<file path="src/rtl/mpmc10_fifo_sched_if.sv">
// Bundle between the mpmc10 FIFO read scheduler and its surroundings.
// master = scheduler side, slave = FIFO bank and memory-side state machine.
interface mpmc10_fifo_sched_if #(
  parameter int NCH = 4,
  parameter int DW  = 128
) ();
  localparam int CHW = $clog2(NCH);

  logic [NCH-1:0]    empty;
  logic [NCH-1:0]    rd_rst_busy;
  logic [NCH-1:0]    fifo_v;
  logic [NCH*DW-1:0] fifo_dat;
  logic [NCH-1:0]    rd_fifo;
  logic [DW-1:0]     req_o;
  logic              req_v;
  logic              req_rdy;
  logic [CHW-1:0]    req_ch;
  logic              busy;
  logic              err;

  modport master (
    input  empty, rd_rst_busy, fifo_v, fifo_dat, req_rdy,
    output rd_fifo, req_o, req_v, req_ch, busy, err
  );

  modport slave (
    output empty, rd_rst_busy, fifo_v, fifo_dat, req_rdy,
    input  rd_fifo, req_o, req_v, req_ch, busy, err
  );
endinterface

</file>
<file path="src/rtl/mpmc10_fifo_sched.sv">
// Round-robin burst-limited read scheduler for the mpmc10 per-channel request FIFOs.
// Pops one word at a time, captures it, and holds it on a valid/ready handshake.
module mpmc10_fifo_sched #(
  parameter int NCH   = 4,
  parameter int DW    = 128,
  parameter int BURST = 4
) (
  input  logic                 clk,
  input  logic                 rst_n,
  mpmc10_fifo_sched_if.master  bus
);
  localparam int CHW = $clog2(NCH);

  typedef enum logic [1:0] {IDLE, READ, WAIT, OUT} state_t;

  state_t         state;
  logic [CHW-1:0] ptr;
  logic [CHW-1:0] gnt;
  logic [3:0]     burst_cnt;
  logic [NCH-1:0] rd_q;
  logic [DW-1:0]  req_q;
  logic [CHW-1:0] ch_q;
  logic           err_q;

  logic [NCH-1:0] elig;
  logic           found;
  logic [CHW-1:0] pick;
  logic [CHW-1:0] idx;
  logic           sel_v;
  logic [DW-1:0]  sel_dat;
  logic [CHW-1:0] ptr_nxt;
  logic [4:0]     cnt_nxt;

  assign elig    = ~bus.empty & ~bus.rd_rst_busy;
  assign ptr_nxt = (gnt == CHW'(NCH - 1)) ? '0 : gnt + 1'b1;
  assign cnt_nxt = {1'b0, burst_cnt} + 5'd1;

  // Descending scan so the candidate closest to ptr is the last one written.
  always_comb begin
    found = 1'b0;
    pick  = '0;
    idx   = '0;
    for (int k = NCH - 1; k >= 0; k--) begin
      idx = CHW'((int'(ptr) + k) % NCH);
      if (elig[idx]) begin
        found = 1'b1;
        pick  = idx;
      end
    end
  end

  always_comb begin
    sel_v   = 1'b0;
    sel_dat = '0;
    for (int i = 0; i < NCH; i++) begin
      if (gnt == CHW'(i)) begin
        sel_v   = bus.fifo_v[i];
        sel_dat = bus.fifo_dat[i*DW +: DW];
      end
    end
  end

  always_ff @(posedge clk or negedge rst_n) begin
    if (!rst_n) begin
      state     <= IDLE;
      ptr       <= '0;
      gnt       <= '0;
      burst_cnt <= '0;
      rd_q      <= '0;
      req_q     <= '0;
      ch_q      <= '0;
      err_q     <= 1'b0;
    end else begin
      rd_q <= '0;
      case (state)
        IDLE: begin
          if (found) begin
            gnt       <= pick;
            burst_cnt <= '0;
            rd_q      <= {{(NCH-1){1'b0}}, 1'b1} << pick;
            state     <= READ;
          end
        end
        READ: begin
          state <= elig[gnt] ? WAIT : IDLE;
        end
        WAIT: begin
          if (sel_v) begin
            req_q <= sel_dat;
            ch_q  <= gnt;
            state <= OUT;
          end else begin
            err_q <= 1'b1;
            ptr   <= ptr_nxt;
            state <= IDLE;
          end
        end
        OUT: begin
          if (bus.req_rdy) begin
            burst_cnt <= cnt_nxt[3:0];
            if ((cnt_nxt < 5'(BURST)) && elig[gnt]) begin
              rd_q  <= {{(NCH-1){1'b0}}, 1'b1} << gnt;
              state <= READ;
            end else begin
              ptr   <= ptr_nxt;
              state <= IDLE;
            end
          end
        end
        default: state <= IDLE;
      endcase
    end
  end

  // The strobe is masked by live eligibility so a FIFO that empties or enters
  // read-reset during READ is never popped.
  assign bus.rd_fifo = rd_q & elig;
  assign bus.req_o   = req_q;
  assign bus.req_v   = (state == OUT);
  assign bus.req_ch  = ch_q;
  assign bus.busy    = (state != IDLE);
  assign bus.err     = err_q;
endmodule

</file>
<file path="src/flat_wrapper.sv">
// flat-port wrapper written by rule: the top's interface ports become plain ports
module mpmc10_fifo_sched_flat 
#(
  parameter int NCH   = 4,
  parameter int DW    = 128,
  parameter int BURST = 4
)
  (clk, rst_n, bus_empty, bus_rd_rst_busy, bus_fifo_v, bus_fifo_dat, bus_req_rdy, bus_rd_fifo, bus_req_o, bus_req_v, bus_req_ch, bus_busy, bus_err);
  mpmc10_fifo_sched_if #(.NCH(NCH), .DW(DW)) bus_i ();
  input  logic clk;
  input  logic rst_n;
  input wire logic [$bits(bus_i.empty)-1:0] bus_empty;
  input wire logic [$bits(bus_i.rd_rst_busy)-1:0] bus_rd_rst_busy;
  input wire logic [$bits(bus_i.fifo_v)-1:0] bus_fifo_v;
  input wire logic [$bits(bus_i.fifo_dat)-1:0] bus_fifo_dat;
  input wire logic [$bits(bus_i.req_rdy)-1:0] bus_req_rdy;
  output wire logic [$bits(bus_i.rd_fifo)-1:0] bus_rd_fifo;
  output wire logic [$bits(bus_i.req_o)-1:0] bus_req_o;
  output wire logic [$bits(bus_i.req_v)-1:0] bus_req_v;
  output wire logic [$bits(bus_i.req_ch)-1:0] bus_req_ch;
  output wire logic [$bits(bus_i.busy)-1:0] bus_busy;
  output wire logic [$bits(bus_i.err)-1:0] bus_err;
  assign bus_i.empty = bus_empty;
  assign bus_i.rd_rst_busy = bus_rd_rst_busy;
  assign bus_i.fifo_v = bus_fifo_v;
  assign bus_i.fifo_dat = bus_fifo_dat;
  assign bus_i.req_rdy = bus_req_rdy;
  assign bus_rd_fifo = bus_i.rd_fifo;
  assign bus_req_o = bus_i.req_o;
  assign bus_req_v = bus_i.req_v;
  assign bus_req_ch = bus_i.req_ch;
  assign bus_busy = bus_i.busy;
  assign bus_err = bus_i.err;
  mpmc10_fifo_sched #(.NCH(NCH), .DW(DW), .BURST(BURST)) u_core (.clk(clk), .rst_n(rst_n), .bus(bus_i));
endmodule
</file>
<file path="config.mk">
export PLATFORM = ihp-sg13g2
export DESIGN_NAME = mpmc10_fifo_sched_flat
export DESIGN_NICKNAME = d
export VERILOG_FILES = /design/src/rtl/mpmc10_fifo_sched_if.sv /design/src/rtl/mpmc10_fifo_sched.sv /design/src/flat_wrapper.sv
export SDC_FILE = /design/constraint.sdc
export NUM_CORES = 1
export LEC_CHECK = 0
export BUFFER_PORTS_ARGS = -buffer_cell sg13g2_buf_2
export CAP_MARGIN = 20
export CORE_MARGIN = 22
export CORE_UTILIZATION = 40
export DETAILED_ROUTE_END_ITERATION = 12
export PLACE_DENSITY = 0.77
export SYNTH_ARGS = -nofsm -noshare
export SYNTH_HDL_FRONTEND = slang
export SYNTH_SLANG_ARGS = --single-unit
</file>
<file path="constraint.sdc">
create_clock -name clk -period 1.17 [get_ports clk]
set_input_delay 0.117 -clock clk [delete_from_list [all_inputs] [get_ports clk]]
set_output_delay 0.117 -clock clk [all_outputs]
set_load 0.05 [all_outputs]
</file>
==> impl_summary.log, run 1 <==
INFO  metric final_util = 0.646
INFO  metric p_total = 33.8 mW
INFO  metric p_leak = 1140 nW
INFO  metric detailroute.wirelength.metal3 = 29300 um
INFO  metric initialDrtViolationCount = 386
INFO  metric startpoint_type = flop
INFO  metric initial_utilization = 0.406
INFO  metric relative_slew_slack = 0.877
INFO  metric detail_route.vias_per_cell = 5.80
INFO  metric timing.final.crit_period = 1.20 ns
INFO  metric flow.area_growth_from_synthesis = 59.1%
INFO  metric htree_levels = 5
INFO  metric failing_checks = max-fanout violations, negative setup slack
INFO  metric synth_area_per_cell = 29.1 um2
INFO  metric ctsRootBufferMaster = buf_8
INFO  metric syn-cell-area = 15900 um2
INFO  metric power.net_switching = 10.9 mW
INFO  metric tapCellCount = 0
INFO  metric maxSlewViolCount = 0
INFO  metric max_cap_violations = 0
INFO  metric ant_nets = 0
INFO  metric num_rows = 52
INFO  metric swShare = 0.323
INFO  metric post_synthesis_cells = 546
INFO  metric routedLengthmetal2 = 27000 um
INFO  metric grt_remaining_overflow = 0
INFO  metric setup_repair_after_global_routing_missed_its_margin = true
INFO  metric post-route-drc-count = 0
INFO  metric share_clk_of_total_power = 0.173
INFO  metric dp.cells = 1291
INFO  metric worst_ep_required_time = 1.41 ns
INFO  metric worst_ir_drop_vdd = 20.6 mV
INFO  metric wire_length_of_the_first_global_routing_pass = 77800 um
INFO  metric dpl_hpwl = 49300 um
INFO  metric diode_insertion_count_for_antenna_repair = 0
INFO  metric synth_fp_nets = 1073
INFO  metric fanout_violations = 1
INFO  metric endpoint_type_of_the_worst_setup_path = flop
INFO  metric number_of_buffers_inserted_during_clock_tree_synthesis = 49
INFO  metric globalRouteTotalUtil = 0.122
INFO  metric drt-total-wl = 57000 um
INFO  metric pin_count_of_the_biggest_net_entering_global_routing = 17
INFO  metric netlist-cell-type-count = 29
INFO  metric die_w = 243 um
INFO  metric setup_total_negative_slack = -0.342 ns
INFO  metric synth-seq-cells = 145
INFO  metric crit_arrival = 1.44 ns
INFO  metric intPower = 22.9 mW
INFO  metric setup_viol = 42
INFO  metric core_region_area = 39200 um2
INFO  metric nets = 1878
INFO  metric cellPowerDensity = 1340 nW/um2
INFO  metric clock.fmax = 835 MHz
INFO  metric cts.reportedPaths.clkPinSlew = 0.03 ns
INFO  metric routabilityCongestion = 0.670
INFO  metric routed-via-count = 7912
INFO  metric yosysWarnings = 1
INFO  metric post_route_cells_drive_above_1_share = 0.591
INFO  metric die_height = 243 um
INFO  metric detailedRoute.firstPassIterationCount = 5
INFO  metric cts_buffer_depth = 3
INFO  metric final_cycle_share = 1.02
INFO  metric timing_hold_violations_final = 0
INFO  metric io_pins = 664
INFO  metric run_status = finished with violations
INFO  metric design.die.area = 59200 um2
INFO  metric hold_class = in2async
INFO  metric cts.sinks = 145
INFO  metric placement.io_buffers = 663
INFO  metric dp_slack = -0.306 ns
INFO  metric first_global_vias = 8889
INFO  metric metal4_wirelength = 785 um
INFO  metric max_slew.worst_pin.slew = 0.308 ns
INFO  metric finClkSkew = 0.00450 ns
INFO  metric wl_per_cell = 41.8 um
INFO  metric clock_latency = 0.37 ns
INFO  metric fin_ws = -0.0283 ns
INFO  metric tritoncts = done
INFO  metric power.share.combinational = 0.503
INFO  metric seq_power_share = 0.323
INFO  metric critical_path_peak_fanout = 8
INFO  metric synth_seq_area_share = 0.447
INFO  metric grt_antenna_before_repair = 0
INFO  metric final_cells = 1364
INFO  metric timing_worst_setup_path_type = reg2reg
## power groups by stage
stage / logic, mW / clock network (mW) / registers [mW]
after floorplan: 7.88 / 0 / 14.3
after CTS: 16.6 / 5.91 / 11.0
after global placement: 16.1 / 0 / 10.9
final: 17.0 / 5.86 / 10.9
after detailed placement: 16.3 / 0 / 11.0
after global routing: 17.7 / 6.15 / 11.2
## per-layer routing
| metal | GRT usage | vias to the layer above | part of all wire |
|---|---|---|---|
| Metal1 | - | 4088 | - |
| Metal2 | 0.272 | 3683 | 0.47 |
| Metal3 | 0.219 | 141 | 0.51 |
| Metal4 | 0.00104 | 0 | 0.014 |
| Metal5 | 0 | - | 0 |
## repair_timing
action	in CTS	in global routing
hold buffers	1	0
endpoints found under the setup margin	110	120
resized for setup	34	26
setup buffers	4	6
gates cloned	0	0
hold endpoints to repair	5	0
pin swaps	0	3
## stage by stage
step | cell area (um2) | hold slack (ns)
5_1_grt | 25300 | 0.0530
3_3_place_gp | 23000 | 0.275
3_5_place_dp | 23000 | 0.275
4_1_cts | 24900 | 0.0450
2_1_floorplan | 15900 | 0.214
6_report | 25300 | 0.0496
## placed cells by master, fill, tap and decap left out, types with 2 or more instances in the layout
master,Yosys,layout
buf_2,13,683
dfrbpq_1,145,143
mux2_1,136,136
mux4_1,129,129
buf_8,12,68
buf_1,20,58
buf_16,0,34
inv_1,7,21
nand2_1,12,11
buf_4,6,10
o21ai_1,8,8
and2_1,7,6
or2_1,6,6
nand3_1,6,6
nand2b_1,6,6
nor2_1,6,5
a21oi_1,5,5
nor2b_1,4,3
nand4_1,3,3
nand2_2,1,2
nor3_1,2,2
a21o_1,2,2
a221oi_1,2,2
a22oi_1,2,2
dfrbpq_2,0,2
## kinds of logic (layout without fill, tap and decap cells)
kind of cell | after synthesis | after routing | synth area share
buf+inv | 58 | 876 | 0.0422
compound gates | 19 | 19 | 0.0122
flops | 145 | 145 | 0.447
simple gates | 57 | 57 | 0.0324
mux | 266 | 266 | 0.466
xor+xnor | 1 | 1 | 0.000913
## path summary, 6_finish.rpt
kind | cells past startpoint | from | slack (ns) | end
setup reg to reg | 8 | u_core.gnt[0] | -0.03 | u_core.bus.req_o[71]
hold / removal | 1 | rst_n | 0.05 | u_core.bus.req_o[78]
max in group asynchronous | 4 | rst_n | 0.70 | u_core.bus.req_o[52]
setup / recovery | 8 | u_core.gnt[0] | -0.03 | u_core.bus.req_o[71]
min in group clk | 3 | bus_fifo_dat[152] | 0.09 | u_core.bus.req_o[24]
hold reg to reg | 1 | u_core.bus.err | 0.28 | u_core.bus.err
## registers in the layout (all words and copies together), names as in the netlist
register / flops
u_core.gnt: 2
u_core.rd_q: 4
u_core.bus.req_ch: 2
u_core.bus.req_o: 128
u_core.burst_cnt: 4
u_core.state: 2
u_core.bus.err: 1
u_core.ptr: 2
## area by class of cell
class / count / area (um2)
inverters: 7 / 39.9
clock inverters: 15 / 81.6
clock buffers: 49 / 1500
multi-input cells: 343 / 8140
flip-flops and latches: 145 / 7110
repair buffers: 805 / 8420
fillers: 1775 / 13900
## Yosys cell counts, drive strengths merged
library cell	number	area (um2)
a21o	2	25.4
a21oi	5	45.4
a221oi	2	29.0
a22oi	2	21.7
and2	7	63.5
buf	51	633
dfrbpq	145	7100
inv	7	38.1
mux2	137	2490
mux4	129	4920
nand2	13	98.0
nand2b	6	54.4
nand3	6	54.4
nand3b	1	12.7
nand4	3	32.7
nor2	6	43.5
nor2b	4	36.3
nor3	2	18.1
nor4	2	32.7
o21ai	8	72.6
or2	6	54.4
or3	1	14.5
xnor2	1	14.5
## worst max-delay path: stages (launching register included)
cell,delay [ns]
dfrbpq_2,0.19
mux2_1,0.16
nand3b_1,0.13
nand2_2,0.09
buf_16,0.10
buf_16,0.07
buf_16,0.08
buf_16,0.08
mux2_1,0.17
(Power assumes the default switching activity.)
==> inputs of run 2 (changes only) <==
- MAX_ROUTING_LAYER: default -> Metal4
- PLACE_DENSITY: 0.77 -> 0.78
==> run 2 against run 1 <==
Against the previous run:
- highest routed layer unchanged
- setup slack improved by 0.031 ns
- register-to-register slack improved by 0.03 ns
- the run ends with max-fanout violations unresolved
- cell area fell by 1.0%
- clock skew fell by 0.00095 ns
- core utilization fell by 0.67 points
- combinational power barely moved
- total power fell by 0.96%
- critical path type unchanged
- largest cell class unchanged
- critical endpoint is now u_core.bus.req_o[72]
==> impl_summary.log, run 2 (synthesized netlist as in run 1, its figures left out) <==
INFO  metric setup.reg_to_reg.worst_slack = 0.002 ns
INFO  metric wl_per_cell = 41.7 um
INFO  metric core_region_area = 39200 um2
INFO  metric mostFrequentLayoutCell = buf_2
INFO  metric layout.cell_area.non_filler = 25000 um2
INFO  metric timing.final.crit_period = 1.17 ns
INFO  metric grt.metal3_usage = 0.216
INFO  metric crit_arrival = 1.41 ns
INFO  metric power.net_switching = 10.8 mW
INFO  metric critical_path.startpoint = u_core.gnt[0]
INFO  metric clock.fmax = 856 MHz
INFO  metric timing_hold_violations_final = 0
INFO  metric placement.io_buffers = 663
INFO  metric detailed_place.area = 23000 um2
INFO  metric initial_utilization = 0.406
INFO  metric routed-via-count = 7988
INFO  metric p_leak = 1150 nW
INFO  metric detail_route.vias_per_cell = 5.87
INFO  metric setup_viol = 0
INFO  metric endpoint_type_of_the_worst_setup_path = flop
INFO  metric worst_setup_path_endpoint = u_core.bus.req_o[72]
INFO  metric io_pins = 664
INFO  metric number_of_buffers_inserted_during_clock_tree_synthesis = 49
INFO  metric initialDrtViolationCount = 471
INFO  metric cts.reportedPaths.clkPinSlew = 0.03 ns
INFO  metric htree_levels = 5
INFO  metric grt_remaining_overflow = 0
INFO  metric maxSlewViolCount = 0
INFO  metric detailedRoute.firstPassIterationCount = 4
INFO  metric tapCellCount = 0
INFO  metric share_clk_of_total_power = 0.175
INFO  metric layout_common_cells = buf_2 (684), dfrbpq_1 (143), mux2_1 (136), mux4_1 (129), buf_8 (66)
INFO  metric grt_antenna_before_repair = 0
INFO  metric ctsRootBufferMaster = buf_8
INFO  metric run_status = finished with violations
INFO  metric diode_insertion_count_for_antenna_repair = 0
INFO  metric metal2_capacity_usage_during_global_routing = 0.270
INFO  metric dpl_hpwl = 49400 um
INFO  metric swShare = 0.321
INFO  metric nets = 1875
INFO  metric intPower = 22.7 mW
INFO  metric startpoint_type = flop
INFO  metric hold_class = in2reg
INFO  metric critical_path_peak_fanout = 8
INFO  metric cellPowerDensity = 1340 nW/um2
INFO  metric setup_total_negative_slack = 0 ns
INFO  metric power.share.combinational = 0.499
INFO  metric largest_register_ff_count = 128
INFO  metric worst_ir_drop_vdd = 18.2 mV
INFO  metric timing_worst_setup_path_type = reg2reg
INFO  metric ant_nets = 0
INFO  metric final_cycle_share = 0.998
INFO  metric timing.rr.start = u_core.gnt[0]
INFO  metric finClkSkew = 0.00356 ns
INFO  metric worst_r2r_endpoint = u_core.bus.req_o[72]
INFO  metric cts_buffer_depth = 3
INFO  metric relative_slew_slack = 0.895
INFO  metric drt-total-wl = 56700 um
INFO  metric globalRouteTotalUtil = 0.167
INFO  metric num_rows = 52
INFO  metric fanout_violations = 1
INFO  metric wire_length_of_the_first_global_routing_pass = 77600 um
INFO  metric rr_worst_depth = 8
INFO  metric first_global_vias = 9125
INFO  metric max_cap_violations = 0
INFO  metric cts.sinks = 145
INFO  metric failing_checks = max-fanout violations
INFO  metric post-route-drc-count = 0
INFO  metric post_route_cells_drive_above_1_share = 0.589
INFO  metric die_height = 243 um
INFO  metric grt_use_metal4 = 0.00104
INFO  metric seq_power_share = 0.326
INFO  metric worst_ep_required_time = 1.41 ns
INFO  metric die_w = 243 um
INFO  metric design.die.area = 59200 um2
INFO  metric setup_repair_after_global_routing_missed_its_margin = true
INFO  metric clock_latency = 0.36 ns
INFO  metric tritoncts = done
INFO  metric max_slew.worst_pin.slew = 0.263 ns
INFO  metric pin_count_of_the_biggest_net_entering_global_routing = 17
INFO  metric flow.area_growth_from_synthesis = 57.4%
INFO  metric routabilityCongestion = 0.859
INFO  metric grt_most_used_layer = Metal2
[run 2: cell types whose count changed in the layout (fill, tap and decap cells not counted)]
cell / delta
buf_1: +1
buf_16: -6
buf_2: +1
buf_4: +3
buf_8: -2
inv_1: +1
inv_2: -1
[run 2: routing by layer]
metal / part of all wire / wire length (um)
Metal2: 0.47 / 26800
Metal3: 0.51 / 29100
Metal4: 0.014 / 809
Metal5: 0 / 0
[run 2: layout make-up]
class / instances / area, um2
Clock inverter: 15 / 81.6
Timing Repair Buffer: 802 / 8160
Fill cell: 1778 / 14100
Sequential cell: 145 / 7110
Multi-Input combinational cell: 343 / 8140
Inverter: 7 / 38.1
Clock buffer: 49 / 1500
[run 2: through the flow]
step           power [mW]  hold slack (ns)  instances   util  worst slack [ns]
2_1_floorplan        22.2            0.214        546      -            0.0421
3_3_place_gp         26.9            0.276       1285  0.586           -0.0119
3_5_place_dp         27.1            0.276       1287  0.586            -0.305
4_1_cts              33.2           0.0636       1355  0.632           -0.0112
5_1_grt              34.7           0.0651       1361  0.639           -0.0651
6_report             33.5           0.0910       1361  0.639           0.00232
[run 2: timing repair]
item / 4_1_cts / 5_1_grt
gates cloned: 0 / 0
endpoints found under the hold margin: 5 / 0
gates resized for setup: 21 / 28
setup buffers: 4 / 6
pin swaps: 0 / 5
hold buffers: 1 / 0
endpoints found under the setup margin: 74 / 118
[run 2: power by group through the flow]
stage          registers, mW  logic (mW)  clock network [mW]
2_1_floorplan           14.3        7.88                   0
3_3_place_gp            10.9        16.0                   0
3_5_place_dp            11.0        16.2                   0
4_1_cts                 10.9        16.4                5.94
5_1_grt                 11.1        17.3                6.17
6_report                10.9        16.7                5.87
[run 2: worst max-delay path: stages (launching register included)]
cell      delay [ns]
dfrbpq_2        0.19
mux2_1          0.15
nand3_1         0.12
nand2_2         0.08
buf_8           0.11
buf_16          0.08
buf_16          0.07
buf_16          0.08
mux2_1          0.16
[run 2: how the worst min path moves through the flow]
| stage | to | startpoint | slack [ns] | depth (start not counted) |
|---|---|---|---|---|
| 2_1_floorplan | u_core.burst_cnt[0] | rst_n | 0.21 | 0 |
| 3_5_place_dp | u_core.bus.err | u_core.bus.err | 0.28 | 1 |
| 4_1_cts | u_core.bus.req_o[44] | bus_fifo_dat[172] | 0.06 | 3 |
| 3_3_place_gp | u_core.bus.err | u_core.bus.err | 0.28 | 1 |
| 6_report | u_core.bus.req_o[44] | bus_fifo_dat[172] | 0.09 | 3 |
| 5_1_grt | u_core.bus.req_o[9] | bus_fifo_dat[137] | 0.07 | 3 |
==> inputs of run 3 (changes only) <==
- CORE_UTILIZATION: 40 -> 45
- PLACE_DENSITY: 0.78 -> 0.83
- clock period: 1.17 -> 1.1 ns (I/O delays scaled with it)
==> run 3 against run 2 <==
Against the previous run:
- the run ends with max-fanout violations, negative setup slack unresolved
- die area shrank 9.1%
- first-iteration DRC count grew 3.2%
- via count grew 2.7%
- register-to-register slack lost 0.04 ns
- sequential power grew 7%
- critical path depth shrank 1
- cell area grew 2.7%
- clock skew grew 0.0049 ns
- critical endpoint is now u_core.bus.req_o[66]
- largest cell class unchanged
- largest power group unchanged
==> impl_summary.log, run 3 (synthesized netlist as in run 1, its figures left out) <==
INFO  metric initial_utilization = 0.457
INFO  metric flow.area_growth_from_synthesis = 61.7%
INFO  metric ant_nets = 0
INFO  metric wl_per_cell = 42.0 um
INFO  metric area.sequential = 7110 um2
INFO  metric finClkSkew = 0.00843 ns
INFO  metric relative_slew_slack = 0.903
INFO  metric mostFrequentLayoutCell = buf_2
INFO  metric largest_register_ff_count = 128
INFO  metric dp_slack = -0.131 ns
INFO  metric timing_worst_setup_path_type = reg2reg
INFO  metric htree_levels = 5
INFO  metric dpl_hpwl = 49500 um
INFO  metric setup_viol = 91
INFO  metric final_cells = 1380
INFO  metric detailedRoute.firstPassIterationCount = 4
INFO  metric num_rows = 49
INFO  metric io_pins = 664
INFO  metric setup.reg_to_reg.worst_slack = -0.04 ns
INFO  metric metal2_capacity_usage_during_global_routing = 0.325
INFO  metric startpoint_type = flop
INFO  metric fin_ws = -0.0396 ns
INFO  metric crit_chain = nor2b_1 > nand3b_1 > nand2_2 > buf_8 > buf_2 > buf_8 > mux2_1
INFO  metric worst_r2r_endpoint = u_core.bus.req_o[66]
INFO  metric fillCellCount = 1333
INFO  metric timing_hold_violations_final = 0
INFO  metric cp_common_cell = buf_8
INFO  metric critical_path_peak_fanout = 5
INFO  metric clock.fmax = 877 MHz
INFO  metric nets = 1894
INFO  metric timing.rr.start = u_core.state[1]
INFO  metric initialDrtViolationCount = 486
INFO  metric grt_antenna_before_repair = 0
INFO  metric endpoint_type_of_the_worst_setup_path = flop
INFO  metric crit_family = simple AND/OR/NAND/NOR gates
INFO  metric routed-via-count = 8204
INFO  metric detailed_place.area = 23100 um2
INFO  metric detail_route.vias_per_cell = 5.94
INFO  metric placement.io_buffers = 663
INFO  metric run_status = finished with violations
INFO  metric p_leak = 860 nW
INFO  metric critical_path.max_stage_delay = 0.19 ns
INFO  metric pin_count_of_the_biggest_net_entering_global_routing = 17
INFO  metric rr_worst_depth = 7
INFO  metric max_cap_violations = 0
INFO  metric critPathSlowestCell = dfrbpq_2
INFO  metric layout.cell_area.non_filler = 25700 um2
INFO  metric final_util = 0.740
INFO  metric number_of_buffers_inserted_during_clock_tree_synthesis = 49
INFO  metric grt.metal3_usage = 0.226
INFO  metric cts.sinks = 145
INFO  metric die_w = 232 um
INFO  metric setup_repair_after_global_routing_missed_its_margin = true
INFO  metric dp.cells = 1303
INFO  metric ctsRootBufferMaster = buf_8
INFO  metric routabilityCongestion = 0.871
INFO  metric design.die.area = 53800 um2
INFO  metric grt_use_metal4 = 0.000730
INFO  metric tapCellCount = 0
INFO  metric diode_insertion_count_for_antenna_repair = 0
INFO  metric clock_latency = 0.37 ns
INFO  metric crit_arrival = 1.38 ns
INFO  metric die_height = 232 um
INFO  metric post_route_cells_drive_above_1_share = 0.596
INFO  metric drt-total-wl = 58000 um
INFO  metric worst_ep_required_time = 1.34 ns
INFO  metric wire_length_of_the_first_global_routing_pass = 79500 um
INFO  metric grt_most_used_layer = Metal2
INFO  metric path_buf_inv = 3
INFO  metric hold_class = in2async
INFO  metric post-route-drc-count = 0
INFO  metric cellPowerDensity = 1410 nW/um2
INFO  metric p_total = 36.3 mW
INFO  metric layout_common_cells = buf_2 (693), dfrbpq_1 (141), mux2_1 (136), mux4_1 (129), buf_8 (64)
INFO  metric core_region_area = 34800 um2
INFO  metric tritoncts = done
INFO  metric first_global_vias = 8907
INFO  metric max_slew.worst_pin.slew = 0.244 ns
INFO  metric timing.final.crit_period = 1.14 ns
INFO  metric final_cycle_share = 1.04
INFO  metric minimum_hold_slack = 0.0375 ns
INFO  metric failing_checks = max-fanout violations, negative setup slack
INFO  metric cts.reportedPaths.clkPinSlew = 0.03 ns
INFO  metric fanout_violations = 1
INFO  metric multi_input_area = 8140 um2
INFO  metric maxSlewViolCount = 0
INFO  metric worst_ir_drop_vdd = 13.5 mV
INFO  metric setup_total_negative_slack = -1.48 ns
INFO  metric cts_buffer_depth = 3
INFO  metric globalRouteTotalUtil = 0.188
INFO  metric grt_remaining_overflow = 0
-- run 3: how the worst max path moves through the flow --
stage,from,endpoint,depth (start not counted)
after floorplan,u_core.gnt[0],u_core.bus.req_o[127],4
after global placement,u_core.gnt[0],u_core.bus.req_o[84],7
after detailed placement,u_core.gnt[0],u_core.bus.req_o[81],7
after CTS,u_core.gnt[0],u_core.bus.req_o[10],7
after global routing,u_core.gnt[0],u_core.bus.req_o[23],7
final,u_core.state[1],u_core.bus.req_o[66],7
-- run 3: metal layers --
metal   wire length, um  share of wire  up-vias
Metal3            27100           0.47      178
Metal5                0              0        -
Metal4             1060          0.018        0
Metal2            29800           0.51     3918
Metal1                -              -     4108
-- run 3: repair_timing --
| action | 4_1_cts | 5_1_grt |
|---|---|---|
| hold buffers | 1 | 0 |
| gates resized for setup | 53 | 31 |
| pin swaps | 4 | 2 |
| setup buffers | 5 | 7 |
| setup endpoints to repair | 138 | 137 |
| endpoints found under the hold margin | 3 | 0 |
-- run 3: power by group --
| group | internal, mW | switching, mW | total, mW |
|---|---|---|---|
| logic | 9.53 | 8.81 | 18.3 |
| clock network | 4.35 | 1.90 | 6.25 |
| registers | 10.7 | 0.971 | 11.7 |
-- run 3: cell type report --
type                       count  area share
inverter                       7     0.00148
clock inverter                15     0.00318
multi-input combinational    343       0.316
clock buffer                  49      0.0585
sequential                   145       0.277
timing repair buffer         821       0.344
